===== config.mk =====
export PLATFORM = asap7
export DESIGN_NAME = period_sync_gen
export DESIGN_NICKNAME = d
export VERILOG_FILES = /design/src/rtl/sync_pkg.sv /design/src/rtl/period_tol_cmp.sv /design/src/rtl/period_sync_gen.sv
export SDC_FILE = /design/constraint.sdc
export NUM_CORES = 1
export LEC_CHECK = 0
export ABC_AREA = 1
export ABC_CLOCK_PERIOD_IN_PS = 925
export BUFFER_PORTS_ARGS = -buffer_cell BUFx2_ASAP7_75t_R
export CAP_MARGIN = 30
export CORE_MARGIN = 1
export CORE_UTILIZATION = 60
export CORNER = TC
export DETAILED_ROUTE_END_ITERATION = 8
export PLACE_DENSITY = 0.84
export RECOVER_POWER = 25
export SLEW_MARGIN = 20
export SYNTH_ARGS = -nofsm -noshare
export SYNTH_HDL_FRONTEND = slang
export SYNTH_SLANG_ARGS = --single-unit

===== constraint.sdc =====
# times in ps, capacitances in fF
create_clock -name clk -period 925 [get_ports clk]
set_input_delay 0 -clock clk [delete_from_list [all_inputs] [get_ports clk]]
set_output_delay 0 -clock clk [all_outputs]
set_load 2 [all_outputs]

===== src/rtl/sync_pkg.sv =====
// sync_pkg: encodings and defaults shared by the period detector and the sync generator.
package sync_pkg;

  localparam int PERIOD_W_DEF = 16;

  typedef enum logic [1:0] {
    ST_IDLE    = 2'd0,
    ST_ACQUIRE = 2'd1,
    ST_LOCKED  = 2'd2
  } sync_state_e;

endpackage


===== src/rtl/period_tol_cmp.sv =====
// period_tol_cmp: combinational |a - b| <= TOL test. The difference is taken one
// bit wider than the operands so that it cannot wrap.
module period_tol_cmp #(
  parameter int W   = 16,
  parameter int TOL = 2
) (
  input  logic [W-1:0] a_i,
  input  logic [W-1:0] b_i,
  output logic         match_o
);

  logic [W:0] a_x;
  logic [W:0] b_x;
  logic [W:0] diff;

  assign a_x     = {1'b0, a_i};
  assign b_x     = {1'b0, b_i};
  assign diff    = (a_x >= b_x) ? (a_x - b_x) : (b_x - a_x);
  assign match_o = (diff <= (W+1)'(TOL));

endmodule


===== src/rtl/period_sync_gen.sv =====
// period_sync_gen: qualifies measured test-signal periods until stable, then holds
// lock and regenerates a phase-aligned sync pulse train that free-runs across short
// gaps in the test-signal edges.
//
//   state      | meaning
//   -----------+----------------------------------------------------------------
//   ST_IDLE    | block disabled or just out of reset, all outputs low
//   ST_ACQUIRE | collecting consecutive in-tolerance periods to build confidence
//   ST_LOCKED  | period accepted, phase counter running, sync pulses generated
module period_sync_gen
  import sync_pkg::*;
#(
  parameter int PERIOD_W = PERIOD_W_DEF,
  parameter int TOL      = 2,
  parameter int LOCK_CNT = 4,
  parameter int MISS_MAX = 3,
  parameter int HOLD_MAX = 3,
  parameter int PULSE_W  = 2
) (
  input  logic                clk,
  input  logic                rst,
  input  logic                enable,
  input  logic [PERIOD_W-1:0] period_in,
  input  logic                period_valid,
  input  logic                edge_in,
  output logic                sync_out,
  output logic                locked,
  output logic [PERIOD_W-1:0] period_out,
  output logic                lost
);

  localparam int MC_W = $clog2(LOCK_CNT + 1);
  localparam int MS_W = $clog2(MISS_MAX + 1);
  localparam int HD_W = $clog2(HOLD_MAX + 1);

  sync_state_e         state_q, state_d;
  logic [PERIOD_W-1:0] ref_q, ref_d;
  logic [MC_W-1:0]     match_cnt_q, match_cnt_d;
  logic [MS_W-1:0]     miss_cnt_q, miss_cnt_d;
  logic [HD_W-1:0]     hold_cnt_q, hold_cnt_d;
  logic [PERIOD_W-1:0] phase_q, phase_d;
  logic [PERIOD_W-1:0] cur_per_q, cur_per_d;
  logic [PERIOD_W-1:0] period_out_q, period_out_d;
  logic                sync_q, sync_d;
  logic                locked_q, locked_d;
  logic                lost_q, lost_d;

  logic                sample_ok;
  logic [PERIOD_W-1:0] cmp_ref;
  logic                tol_match;
  logic [MC_W-1:0]     acq_cnt_nxt;
  logic                acq_lock;
  logic                nat_wrap;
  logic                restart;
  logic                hold_drop;
  logic                miss_drop;
  logic                drop;

  // Periods too short to carry a full pulse plus a low cycle are never trusted.
  assign sample_ok = period_valid
                     && (period_in >= PERIOD_W'(2))
                     && (period_in >= PERIOD_W'(PULSE_W + 1));

  // One comparator serves both paths: last sample while acquiring, accepted period while locked.
  assign cmp_ref = (state_q == ST_LOCKED) ? period_out_q : ref_q;

  period_tol_cmp #(
    .W   (PERIOD_W),
    .TOL (TOL)
  ) u_tol_cmp (
    .a_i     (period_in),
    .b_i     (cmp_ref),
    .match_o (tol_match)
  );

  assign acq_cnt_nxt = ((match_cnt_q == '0) || !tol_match) ? MC_W'(1)
                                                           : (match_cnt_q + MC_W'(1));
  assign acq_lock    = (state_q == ST_ACQUIRE) && sample_ok
                       && (acq_cnt_nxt == MC_W'(LOCK_CNT));

  // The active period only changes at a restart, so a period update never cuts a cycle short.
  assign nat_wrap  = (state_q == ST_LOCKED) && (phase_q == (cur_per_q - PERIOD_W'(1)));
  assign restart   = nat_wrap || edge_in;
  assign hold_drop = nat_wrap && !edge_in
                     && ((hold_cnt_q + HD_W'(1)) == HD_W'(HOLD_MAX));
  assign miss_drop = (state_q == ST_LOCKED) && sample_ok && !tol_match
                     && ((miss_cnt_q + MS_W'(1)) == MS_W'(MISS_MAX));
  assign drop      = hold_drop || miss_drop;

  // State register.
  always_ff @(posedge clk or posedge rst) begin
    if (rst) begin
      state_q <= ST_IDLE;
    end else begin
      state_q <= state_d;
    end
  end

  // Next-state decode; disable wins over every other condition.
  always_comb begin
    state_d = state_q;
    if (!enable) begin
      state_d = ST_IDLE;
    end else begin
      unique case (state_q)
        ST_IDLE:    state_d = ST_ACQUIRE;
        ST_ACQUIRE: if (acq_lock) state_d = ST_LOCKED;
        ST_LOCKED:  if (drop) state_d = ST_ACQUIRE;
        default:    state_d = ST_IDLE;
      endcase
    end
  end

  // Counter and output next values for each state.
  always_comb begin
    ref_d        = ref_q;
    match_cnt_d  = match_cnt_q;
    miss_cnt_d   = miss_cnt_q;
    hold_cnt_d   = hold_cnt_q;
    phase_d      = phase_q;
    cur_per_d    = cur_per_q;
    period_out_d = period_out_q;
    locked_d     = 1'b0;
    lost_d       = 1'b0;
    sync_d       = 1'b0;

    if (!enable) begin
      ref_d        = '0;
      match_cnt_d  = '0;
      miss_cnt_d   = '0;
      hold_cnt_d   = '0;
      phase_d      = '0;
      cur_per_d    = '0;
      period_out_d = '0;
    end else begin
      unique case (state_q)
        ST_IDLE: begin
          ref_d       = '0;
          match_cnt_d = '0;
          miss_cnt_d  = '0;
          hold_cnt_d  = '0;
          phase_d     = '0;
          cur_per_d   = '0;
        end
        ST_ACQUIRE: begin
          if (sample_ok) begin
            ref_d       = period_in;
            match_cnt_d = acq_cnt_nxt;
          end
          if (acq_lock) begin
            ref_d        = '0;
            match_cnt_d  = '0;
            miss_cnt_d   = '0;
            hold_cnt_d   = '0;
            phase_d      = '0;
            cur_per_d    = period_in;
            period_out_d = period_in;
            locked_d     = 1'b1;
          end
        end
        ST_LOCKED: begin
          if (sample_ok) begin
            if (tol_match) begin
              period_out_d = period_in;
              miss_cnt_d   = '0;
            end else begin
              miss_cnt_d = miss_cnt_q + MS_W'(1);
            end
          end
          if (edge_in) begin
            hold_cnt_d = '0;
          end else if (nat_wrap) begin
            hold_cnt_d = hold_cnt_q + HD_W'(1);
          end
          if (restart) begin
            phase_d   = '0;
            cur_per_d = period_out_d;
          end else begin
            phase_d = phase_q + PERIOD_W'(1);
          end
          if (drop) begin
            ref_d       = '0;
            match_cnt_d = '0;
            miss_cnt_d  = '0;
            hold_cnt_d  = '0;
            phase_d     = '0;
            cur_per_d   = '0;
            lost_d      = 1'b1;
          end else begin
            locked_d = 1'b1;
          end
        end
        default: ;
      endcase
    end

    sync_d = locked_d && (phase_d < PERIOD_W'(PULSE_W));
  end

  // Datapath and output registers.
  always_ff @(posedge clk or posedge rst) begin
    if (rst) begin
      ref_q        <= '0;
      match_cnt_q  <= '0;
      miss_cnt_q   <= '0;
      hold_cnt_q   <= '0;
      phase_q      <= '0;
      cur_per_q    <= '0;
      period_out_q <= '0;
      sync_q       <= 1'b0;
      locked_q     <= 1'b0;
      lost_q       <= 1'b0;
    end else begin
      ref_q        <= ref_d;
      match_cnt_q  <= match_cnt_d;
      miss_cnt_q   <= miss_cnt_d;
      hold_cnt_q   <= hold_cnt_d;
      phase_q      <= phase_d;
      cur_per_q    <= cur_per_d;
      period_out_q <= period_out_d;
      sync_q       <= sync_d;
      locked_q     <= locked_d;
      lost_q       <= lost_d;
    end
  end

  assign sync_out   = sync_q;
  assign locked     = locked_q;
  assign period_out = period_out_q;
  assign lost       = lost_q;

endmodule

==> flow_metrics.env, run 1 <==
export IMPL_status="finished clean"
export IMPL_first_global_vias=10180
export IMPL_clockPowerShare=0.204
export IMPL_cell_area_after_technology_mapping_um2=144
export IMPL_critical_path_startpoint_type="register"
export IMPL_drt_initial_drc_count=302
export IMPL_postSynth_topFlopCell="DFFASRHQNx1_ASAP7_75t_R"
export IMPL_grt_max_degree=71
export IMPL_yosys_warnings=1
export IMPL_global_route_usage_over_all_layers=0.129
export IMPL_crit_slowest_cell="DFFASRHQNx1_ASAP7_75t_R"
export IMPL_critical_path_peak_fanout=52
export IMPL_cells_traversed_along_the_worst_timing_path="BUFx4 > NOR2x2 > BUFx10 > NAND2x1 > AND3x1 > FAx1 > INVx1 > OAI21x1 > AOI21x1 > OAI21x1 > BUFx3 > NAND2x1 > NAND2x1 > OAI21x1 > NOR3x1 > NAND2x2 > NOR2x2 > NAND2x1 > BUFx3 > OA21x2 > AOI22x1 > BUFx2 > OAI22x1 > BUFx2"
export IMPL_grt_pass1_wl_um=5100
export IMPL_critical_path_top_delay_family="buffers and inverters"
export IMPL_cts_buffers=9
export IMPL_cts_tree="built"
export IMPL_netlist_top_cells_area="DFFASRHQNx1_ASAP7_75t_R 20%, NOR2x1_ASAP7_75t_R 11%, NAND2x1_ASAP7_75t_R 11%"
export IMPL_yosys_cell_count_top_type="NOR2x1_ASAP7_75t_R"
export IMPL_rsz_0062_raised_after_global_routing="no"
export IMPL_worst_setup_path_type="register to register"
export IMPL_cts_max_path_buffers=2
export IMPL_place_congestion=0.617
export IMPL_tightest_slew_ps=219
export IMPL_antenna_violating_nets_left=0
export IMPL_p_seq_frac=0.231
export IMPL_hold_depth=5
export IMPL_post_route_drc_count=0
export IMPL_critPathArrivalTime_ps=928
export IMPL_die_height_um=17.5
export IMPL_nets=1410
export IMPL_wl_m3_um=1640
export IMPL_async_sr_flop_fraction=1.00
export IMPL_synthesis_instances=1250
export IMPL_critical_path_n_buffers_inverters=7
export IMPL_switchingPower_uw=172
export IMPL_worst_slew_margin_rel=0.314
export IMPL_clk_insertion_delay_late_ps=67
export IMPL_drt_wl_total_um=3210
export IMPL_clock_fmax_mhz=1140
export IMPL_maxUsedRoutingLayer="M6"
export IMPL_avgSynthCellArea_um2=0.116
export IMPL_drive_gt1_frac=0.169
export IMPL_num_rows=57
export IMPL_timing_clock_skew_ps=5.58
export IMPL_dieArea_um2=307
export IMPL_setup_tns_ps=0
export IMPL_root_buffer="BUFx4_ASAP7_75t_R"
export IMPL_wl_m4_um=419
export IMPL_initial_utilization=0.607
export IMPL_horizontal_extent_of_the_die_um=17.5
export IMPL_drt_pass1_iter_count=6
export IMPL_fin_crit_ps=877
export IMPL_setup_slack_ps=48.1
export IMPL_hpwlAfterDp_um=2520
export IMPL_cp_num_cells=24
export IMPL_htree_levels=3
export IMPL_min_path_type="primary input to register"
export IMPL_pwr_share_comb=0.565
export IMPL_maxCapViolCount=0
export IMPL_routed_via_density=7.51
export IMPL_via_count=11310
export IMPL_synth_largest_area_cell="DFFASRHQNx1_ASAP7_75t_R"
export IMPL_synth_top_cell_area_share=0.200
export IMPL_routedLengthm2_um=1110
export IMPL_critical_path_required_ps=977
export IMPL_timing_max_transition_violations_final=0
export IMPL_drt_wirelength_per_cell_um=2.13
export IMPL_grt_overflow=0
export IMPL_yosysSeqAreaShare=0.200
export IMPL_core_region_area_um2=238
export IMPL_worst_path_largest_cell_delay_ps=76
export IMPL_areaGrowthSynthToFinish_pct=8.02
export IMPL_cts_reportedPaths_clkPinSlew_ps=27
export IMPL_insertedDiodeCount=0
export IMPL_yosys_top_cells_count="188 x NOR2x1_ASAP7_75t_R, 176 x NAND2x1_ASAP7_75t_R, 168 x INVx1_ASAP7_75t_R, 130 x AOI21x1_ASAP7_75t_R, 124 x OAI21x1_ASAP7_75t_R"
export IMPL_power_leakage_uw=0.111
export IMPL_hold_violation_count_in_the_final_report=0
export IMPL_port_buffer_count=39
export IMPL_final_min_period_over_clock_period=0.948
export IMPL_ios=40
export IMPL_holdWs_ps=1.06
export IMPL_cellInternalPower_uw=166
export IMPL_synth_seq_cells=76
export IMPL_clock_sinks=76
export IMPL_r2r_cells=24
export IMPL_endpoint_kind="register"
export IMPL_power_density_cell_area_nw_per_um2=2170
export IMPL_power_share_switching=0.509
export IMPL_post_synth_num_cell_types=42
export IMPL_preCtsSetupSlack_ps=36.7
export IMPL_setup_viol=0
export IMPL_vdd_drop_max_mv=0.942
export IMPL_cp_most_frequent_cell="NAND2x1_ASAP7_75t_R"
stage by stage:
step / std cells / total power (uW) / utilization / cell area (um2)
after global placement: 1437 / 264 / 0.631 / 150
after CTS: 1498 / 336 / 0.652 / 155
after global routing: 1506 / 350 / 0.656 / 156
after detailed placement: 1437 / 266 / 0.631 / 150
final: 1506 / 339 / 0.656 / 156
after floorplan: 1325 / 247 / - / 148
cell families after synthesis:
family / share of synthesized area
flops: 0.200
other cells: 0.000303
buf+inv: 0.0919
simple gates: 0.366
fa+ha+maj: 0.00283
xor+xnor: 0.0400
compound gates: 0.300
per-layer routing:
metal | global-route usage | vias to the layer above
M5 | 0.0154 | 2
M3 | 0.269 | 830
M6 | 0 | 0
M7 | 0 | -
M4 | 0.0307 | 38
M2 | 0.311 | 6171
M1 | - | 4269
area by class of cell:
type                            instances  area (um2)
Multi-Input combinational cell        941         102
Fill cell                            1203        81.7
Sequential cell                        76        28.8
Timing Repair Buffer                  108        8.54
Inverter                              175        7.86
Tap cell                              114        3.32
Tie cell                               76        3.32
Clock buffer                           11        1.33
Clock inverter                          5       0.510
power by group through the flow:
stage	registers [uW]	clock network, uW	logic [uW]
2_1_floorplan	78.7	0	168
3_3_place_gp	80.0	0	184
3_5_place_dp	80.2	0	186
4_1_cts	78.2	68.6	189
5_1_grt	78.7	71.6	199
6_report	78.3	68.9	191
worst min-delay path, delay by kind of cell:
family	cells	cell delay, ps
buffers and inverters	2	42
AOI/OAI and AO/OA	2	28
and+or+nand+nor	1	15
cell usage in the layout (no fill, tap or decap), types with 18 or more instances in the layout:
master	n
OAI21x1_ASAP7_75t_R	124
NOR2x1_ASAP7_75t_R	188
XOR2x2_ASAP7_75t_R	33
NOR3x1_ASAP7_75t_R	25
OA21x2_ASAP7_75t_R	25
AND3x1_ASAP7_75t_R	27
NAND2x1_ASAP7_75t_R	176
BUFx3_ASAP7_75t_R	18
AO21x1_ASAP7_75t_R	62
AOI21x1_ASAP7_75t_R	130
TIEHIx1_ASAP7_75t_R	76
BUFx2_ASAP7_75t_R	87
DFFASRHQNx1_ASAP7_75t_R	76
NAND3x1_ASAP7_75t_R	50
INVx1_ASAP7_75t_R	168
path summary, 6_finish.rpt:
check / startpoint / endpoint / slack, ps
hold reg to reg: miss_cnt_q[0]$_DFFE_PP0P_ / miss_cnt_q[0]$_DFFE_PP0P_ / 59
max in group asynchronous: rst / period_out[9]$_DFFE_PP0P_ / 735
min in group asynchronous: rst / period_out[4]$_DFFE_PP0P_ / 17
hold / removal: period_in[10] / period_out[10]$_DFFE_PP0P_ / 1
setup reg to reg: state_q[1]$_DFFE_PP0P_ / cur_per_q[3]$_DFFE_PP0P_ / 48
setup / recovery: state_q[1]$_DFFE_PP0P_ / cur_per_q[3]$_DFFE_PP0P_ / 48
flip-flops by register name, indices dropped and copies added, names as in the netlist:
signal,flops
cur_per_q,16
sync_out,1
phase_q,16
ref_q,16
match_cnt_q,3
state_q,2
period_out,16
lost,1
hold_cnt_q,2
miss_cnt_q,2
locked,1
timing repair:
item                                    4_1_cts  5_1_grt
hold buffers                                 45        1
hold endpoints to repair                     52        1
endpoints found under the setup margin        0        1
setup buffers                                 0        5
gates resized for setup                       0        1
(Power assumes the default switching activity.)
==> run 2: changes to the inputs <==
- ABC_AREA: 1 -> unset
==> flow_metrics.env, run 2 <==
export IMPL_routedLengthm2_um=793
export IMPL_clock_sinks=76
export IMPL_crit_slowest_cell="DFFASRHQNx1_ASAP7_75t_R"
export IMPL_antenna_violating_nets_left=0
export IMPL_nets=988
export IMPL_drt_initial_drc_count=365
export IMPL_layout_cells_most_common_list="103 x INVx1_ASAP7_75t_R, 94 x BUFx2_ASAP7_75t_R, 81 x AO21x1_ASAP7_75t_R, 76 x DFFASRHQNx1_ASAP7_75t_R, 76 x TIEHIx1_ASAP7_75t_R"
export IMPL_tightest_slew_ps=155
export IMPL_holdWs_ps=3.06
export IMPL_cts_reportedPaths_clkPinSlew_ps=24
export IMPL_critical_path_required_ps=972
export IMPL_synth_top_cell_area_share=0.285
export IMPL_die_height_um=15.0
export IMPL_critPathArrivalTime_ps=951
export IMPL_worst_setup_path_type="register to register"
export IMPL_num_rows=47
export IMPL_timing_max_transition_violations_final=0
export IMPL_number_of_cells_upsized_or_downsized_after_cts=0
export IMPL_vdd_drop_max_mv=0.925
export IMPL_netlist_top_cells_area="DFFASRHQNx1_ASAP7_75t_R 28%, AO21x1_ASAP7_75t_R 7.0%, AND3x1_ASAP7_75t_R 4.7%"
export IMPL_port_buffer_count=39
export IMPL_cts_max_path_buffers=2
export IMPL_synth_seq_cells=76
export IMPL_yosys_top_cells_count="104 x INVx1_ASAP7_75t_R, 81 x AO21x1_ASAP7_75t_R, 76 x DFFASRHQNx1_ASAP7_75t_R, 54 x AND3x1_ASAP7_75t_R, 52 x NAND2x1_ASAP7_75t_R"
export IMPL_final_min_period_over_clock_period=0.977
export IMPL_status="finished clean"
export IMPL_power_density_cell_area_nw_per_um2=2070
export IMPL_first_global_vias=7400
export IMPL_async_sr_flop_fraction=1.00
export IMPL_grt_pass1_wl_um=3660
export IMPL_root_buffer="BUFx4_ASAP7_75t_R"
export IMPL_post_synth_num_cell_types=44
export IMPL_timing_clock_skew_ps=4.56
export IMPL_drt_pass1_iter_count=4
export IMPL_initial_utilization=0.615
export IMPL_cts_buffers=9
export IMPL_cells_traversed_along_the_worst_timing_path="BUFx3 > AO21x1 > AND2x2 > INVx1 > FAx1 > OA211x2 > OR3x1 > AO31x2 > AO221x2 > AO221x1 > OR3x1 > OA21x2 > XOR2x2 > AND5x1 > AND5x2 > AND4x1 > AO21x2 > NAND2x1 > INVx1 > AND3x1 > AO21x1"
export IMPL_maxCapViolCount=0
export IMPL_htree_levels=3
export IMPL_place_congestion=0.588
export IMPL_fin_crit_ps=904
export IMPL_setup_viol=0
export IMPL_finalCoreUtilization=0.684
export IMPL_synth_largest_area_cell="DFFASRHQNx1_ASAP7_75t_R"
export IMPL_areaGrowthSynthToFinish_pct=11.2
export IMPL_wl_m3_um=1160
export IMPL_insertedDiodeCount=0
export IMPL_global_route_usage_over_all_layers=0.125
export IMPL_final_cells=1064
export IMPL_setup_tns_ps=0
export IMPL_drt_wirelength_per_cell_um=2.17
export IMPL_ios=40
export IMPL_hold_violation_count_in_the_final_report=0
export IMPL_drive_gt1_frac=0.300
export IMPL_drt_wl_total_um=2310
export IMPL_synthesis_instances=826
export IMPL_min_path_type="primary input to register"
export IMPL_cell_area_after_technology_mapping_um2=101
export IMPL_via_count=8514
export IMPL_preCtsSetupSlack_ps=39.5
export IMPL_clock_fmax_mhz=1110
export IMPL_yosysSeqAreaShare=0.285
export IMPL_endpoint_kind="register"
export IMPL_setup_slack_ps=21.2
export IMPL_worst_path_largest_cell_delay_ps=71
export IMPL_yosys_warnings=1
export IMPL_dieArea_um2=225
export IMPL_wl_m4_um=327
export IMPL_grt_max_degree=38
export IMPL_critical_path_peak_fanout=19
export IMPL_grt_overflow=0
export IMPL_placed_cells=997
export IMPL_horizontal_extent_of_the_die_um=15.0
export IMPL_post_route_drc_count=0
export IMPL_yosys_cell_count_top_type="INVx1_ASAP7_75t_R"
export IMPL_avgSynthCellArea_um2=0.123
export IMPL_rsz_0062_raised_after_global_routing="no"
export IMPL_critical_path_startpoint_type="register"
export IMPL_routed_via_density=8.00
export IMPL_power_leakage_uw=0.0841
export IMPL_postSynth_topFlopCell="DFFASRHQNx1_ASAP7_75t_R"
export IMPL_worst_slew_margin_rel=0.517
export IMPL_cts_repair_timing_setup_buffer_count=0
export IMPL_core_region_area_um2=164
export IMPL_hpwlAfterDp_um=1700
export IMPL_clk_insertion_delay_late_ps=66
export IMPL_cts_tree="built"
export IMPL_layout_commonest_cell="INVx1_ASAP7_75t_R"
run 2: changes by cell type in the layout (fill, tap and decap cells not counted), sizes merged, moves of 33 or more:
cell and delta:
AND4 +33, AOI21 -121, INV -71, NAND2 -135
NAND3 -47, NOR2 -171, OAI21 -101
run 2: worst paths after layout:
check	startpoint	slack, ps	depth (start not counted)	endpoint
worst max-delay path	state_q[0]$_DFFE_PP0P_	21	21	hold_cnt_q[0]$_DFFE_PP0P_
worst min-delay path	period_in[3]	3	4	period_out[3]$_DFFE_PP0P_
worst max register to register	state_q[0]$_DFFE_PP0P_	21	21	hold_cnt_q[0]$_DFFE_PP0P_
worst min register to register	match_cnt_q[2]$_DFFE_PP0P_	69	2	match_cnt_q[2]$_DFFE_PP0P_
max in group asynchronous	rst	754	8	period_out[15]$_DFFE_PP0P_
min in group asynchronous	rst	19	6	phase_q[3]$_DFF_PP0_
run 2: what timing repair did:
item / in CTS / in global routing
hold endpoints to repair: 82 / 2
hold buffers: 49 / 2
setup endpoints to repair: 0 / 0
run 2: stage by stage:
stage / cell area (um2) / total power, uW
after floorplan: 104 / 155
after global placement: 107 / 164
after detailed placement: 107 / 165
after CTS: 113 / 231
after global routing: 112 / 239
final: 112 / 232
run 2: metal layers:
| metal | share of wire | vias up | global-route usage |
|---|---|---|---|
| M6 | 0 | 0 | 0 |
| M5 | 0.011 | 0 | 0.0178 |
| M4 | 0.14 | 33 | 0.0266 |
| M1 | - | 3171 | - |
| M3 | 0.50 | 731 | 0.257 |
| M2 | 0.34 | 4579 | 0.302 |
| M7 | 0 | - | 0 |
run 2: cells by family after synthesis:
kind of cell | count (synthesis) | share of synthesized area
other | 1 | 0.000432
XOR/XNOR | 30 | 0.0476
buffers and inverters | 152 | 0.0852
flip-flops | 76 | 0.285
AND/OR/NAND/NOR | 315 | 0.293
adder cells (fa/ha/maj) | 10 | 0.0144
AO/OA/AOI/OAI | 242 | 0.274
run 2: final cells by class:
type | count | area [um2]
Multi-Input combinational cell | 597 | 63.7
Inverter | 106 | 4.69
Tap cell | 94 | 2.74
Fill cell | 909 | 52.0
Tie cell | 76 | 3.32
Timing Repair Buffer | 99 | 7.55
Clock buffer | 13 | 1.41
Sequential cell | 76 | 28.8
Clock inverter | 3 | 0.248
run 2: report_power, final:
part | switching [uW] | internal (uW)
clock network | 35.3 | 28.2
registers | 3.87 | 61.1
logic | 55.3 | 48.5
total | 94.5 | 138
run 2: critical path: cells and delay by family (launching register included):
| family | cells | cell delay, ps |
|---|---|---|
| simple gates | 8 | 331 |
| buf+inv | 3 | 80 |
| xor+xnor | 1 | 34 |
| compound gates | 8 | 322 |
| flops | 1 | 71 |
| fa+ha+maj | 1 | 37 |
==> run 3: changes to the inputs <==
- CORE_ASPECT_RATIO: unset -> 0.8
==> flow_metrics.env, run 3 (same netlist as run 2, synthesis figures left out) <==
export IMPL_status="finished clean"
export IMPL_cts_buffers=9
export IMPL_power_density_cell_area_nw_per_um2=2100
export IMPL_grt_overflow=0
export IMPL_final_cell_area_um2=114
export IMPL_root_buffer="BUFx4_ASAP7_75t_R"
export IMPL_final_min_period_over_clock_period=0.979
export IMPL_num_rows=42
export IMPL_drt_wirelength_per_cell_um=2.27
export IMPL_fin_crit_ps=905
export IMPL_finalCoreUtilization=0.692
export IMPL_critical_path_peak_fanout=14
export IMPL_drt_wl_total_um=2440
export IMPL_initial_utilization=0.617
export IMPL_cts_tree="built"
export IMPL_post_route_drc_count=0
export IMPL_regToRegStartpoint="state_q[0]$_DFFE_PP0P_"
export IMPL_routedLengthm2_um=856
export IMPL_cts_max_path_buffers=2
export IMPL_grt_max_degree=68
export IMPL_critPathArrivalTime_ps=955
export IMPL_worst_hold_startpoint="period_in[10]"
export IMPL_cts_reportedPaths_clkPinSlew_ps=27
export IMPL_critical_path_startpoint_type="register"
export IMPL_nets=1006
export IMPL_die_height_um=13.6
export IMPL_clk_insertion_delay_late_ps=67
export IMPL_fillers=932
export IMPL_setup_viol=0
export IMPL_dieArea_um2=225
export IMPL_hold_violation_count_in_the_final_report=0
export IMPL_clock_fmax_mhz=1100
export IMPL_areaGrowthSynthToFinish_pct=12.3
export IMPL_hold_depth=4
export IMPL_preCtsSetupSlack_ps=-8.24
export IMPL_port_buffer_count=39
export IMPL_area_occupied_by_registers_um2=28.8
export IMPL_critical_path_required_ps=974
export IMPL_drt_initial_drc_count=173
export IMPL_first_global_vias=7490
export IMPL_timing_clock_skew_ps=4.66
export IMPL_htree_levels=3
export IMPL_placed_cells=989
export IMPL_vdd_drop_max_mv=1.19
export IMPL_timing_max_transition_violations_final=0
export IMPL_wl_m4_um=421
export IMPL_drive_gt1_frac=0.314
export IMPL_ios=40
export IMPL_horizontal_extent_of_the_die_um=16.5
export IMPL_power_uw=239
export IMPL_global_route_usage_over_all_layers=0.133
export IMPL_worst_setup_path_type="register to register"
export IMPL_routed_via_density=8.24
export IMPL_wl_m3_um=1120
export IMPL_rsz_0062_raised_after_global_routing="no"
export IMPL_layout_commonest_cell="BUFx2_ASAP7_75t_R"
export IMPL_worst_slew_margin_rel=0.490
export IMPL_final_cells=1072
export IMPL_layout_cells_most_common_list="105 x BUFx2_ASAP7_75t_R, 104 x INVx1_ASAP7_75t_R, 81 x AO21x1_ASAP7_75t_R, 76 x DFFASRHQNx1_ASAP7_75t_R, 76 x TIEHIx1_ASAP7_75t_R"
export IMPL_antenna_violating_nets_left=0
export IMPL_core_region_area_um2=164
export IMPL_setup_slack_ps=19.7
export IMPL_place_congestion=0.654
export IMPL_power_leakage_uw=0.0863
export IMPL_insertedDiodeCount=0
export IMPL_grt_pass1_wl_um=3780
export IMPL_endpoint_kind="register"
export IMPL_r2r_cells=22
export IMPL_clock_sinks=76
export IMPL_tightest_slew_ps=163
export IMPL_maxCapViolCount=0
export IMPL_crit_start="state_q[0]$_DFFE_PP0P_"
export IMPL_drt_pass1_iter_count=4
export IMPL_via_count=8834
export IMPL_hpwlAfterDp_um=1720
export IMPL_dpl_cell_area_um2=107
export IMPL_multiInputGateArea_um2=63.8
export IMPL_min_path_type="primary input to register"
[run 3: cell count changes in the layout (fill, tap and decap cells not counted), sizes merged]
| cell | before | now |
|---|---|---|
| INV | 109 | 110 |
| BUF | 112 | 129 |
[run 3: where the power goes]
group          internal [uW]  switching [uW]  total [uW]  leakage [uW]
logic                   49.6            56.8         106        0.0731
clock network           29.9            37.4        67.3       0.00219
registers               61.1            3.73        64.8        0.0110
[run 3: cell type report]
class,instances,share of cell area
multi-input cells,597,0.562
flip-flops and latches,76,0.254
repair buffers,117,0.0772
tie cells,76,0.0293
inverters,106,0.0412
clock inverters,4,0.00321
well taps,84,0.0216
clock buffers,12,0.0123
[run 3: final timing paths]
check,endpoint,slack (ps)
min in group asynchronous,cur_per_q[1]$_DFFE_PP0P_,4
hold reg to reg,match_cnt_q[2]$_DFFE_PP0P_,68
setup / recovery,sync_out$_DFF_PP0_,20
setup reg to reg,sync_out$_DFF_PP0_,20
max in group asynchronous,period_out[15]$_DFFE_PP0P_,795
hold / removal,ref_q[10]$_DFFE_PP0P_,0.9
[run 3: routing by layer]
metal / vias to the layer above / part of all wire / GRT usage
M7: - / 0 / 0
M6: 0 / 0.0025 / 0
M5: 4 / 0.014 / 0.0190
M4: 52 / 0.17 / 0.0373
M3: 858 / 0.46 / 0.253
M2: 4712 / 0.35 / 0.340
M1: 3208 / - / -
[run 3: worst max-delay path: stages, from the launching register on]
cell and delay (ps):
DFFASRHQNx1_ASAP7_75t_R 64, BUFx6f_ASAP7_75t_R 26, BUFx3_ASAP7_75t_R 28, AO21x1_ASAP7_75t_R 34
AND2x2_ASAP7_75t_R 31, INVx1_ASAP7_75t_R 16, FAx1_ASAP7_75t_R 36, OA211x2_ASAP7_75t_R 51
OR3x1_ASAP7_75t_R 31, AO31x2_ASAP7_75t_R 25, AO221x2_ASAP7_75t_R 44, AO221x1_ASAP7_75t_R 69
OR3x1_ASAP7_75t_R 44, OA21x2_ASAP7_75t_R 21, XOR2x2_ASAP7_75t_R 34, AND5x1_ASAP7_75t_R 42
AND5x2_ASAP7_75t_R 40, AND4x1_ASAP7_75t_R 56, AO21x2_ASAP7_75t_R 59, OA21x2_ASAP7_75t_R 32
OA22x2_ASAP7_75t_R 24, AND5x1_ASAP7_75t_R 40, AND3x2_ASAP7_75t_R 28
[run 3: what timing repair did]
action / in CTS / in global routing
resized for setup: 1 / 1
setup endpoints to repair: 16 / 44
setup buffers: 0 / 3
hold buffers: 61 / 1
hold endpoints to repair: 63 / 1
[run 3: through the flow]
stage	hold slack (ps)	setup TNS (ps)
after floorplan	6.74	0
after global placement	10.1	0
after detailed placement	9.92	-99.4
after CTS	0.165	0
after global routing	0.606	0
final	0.877	0
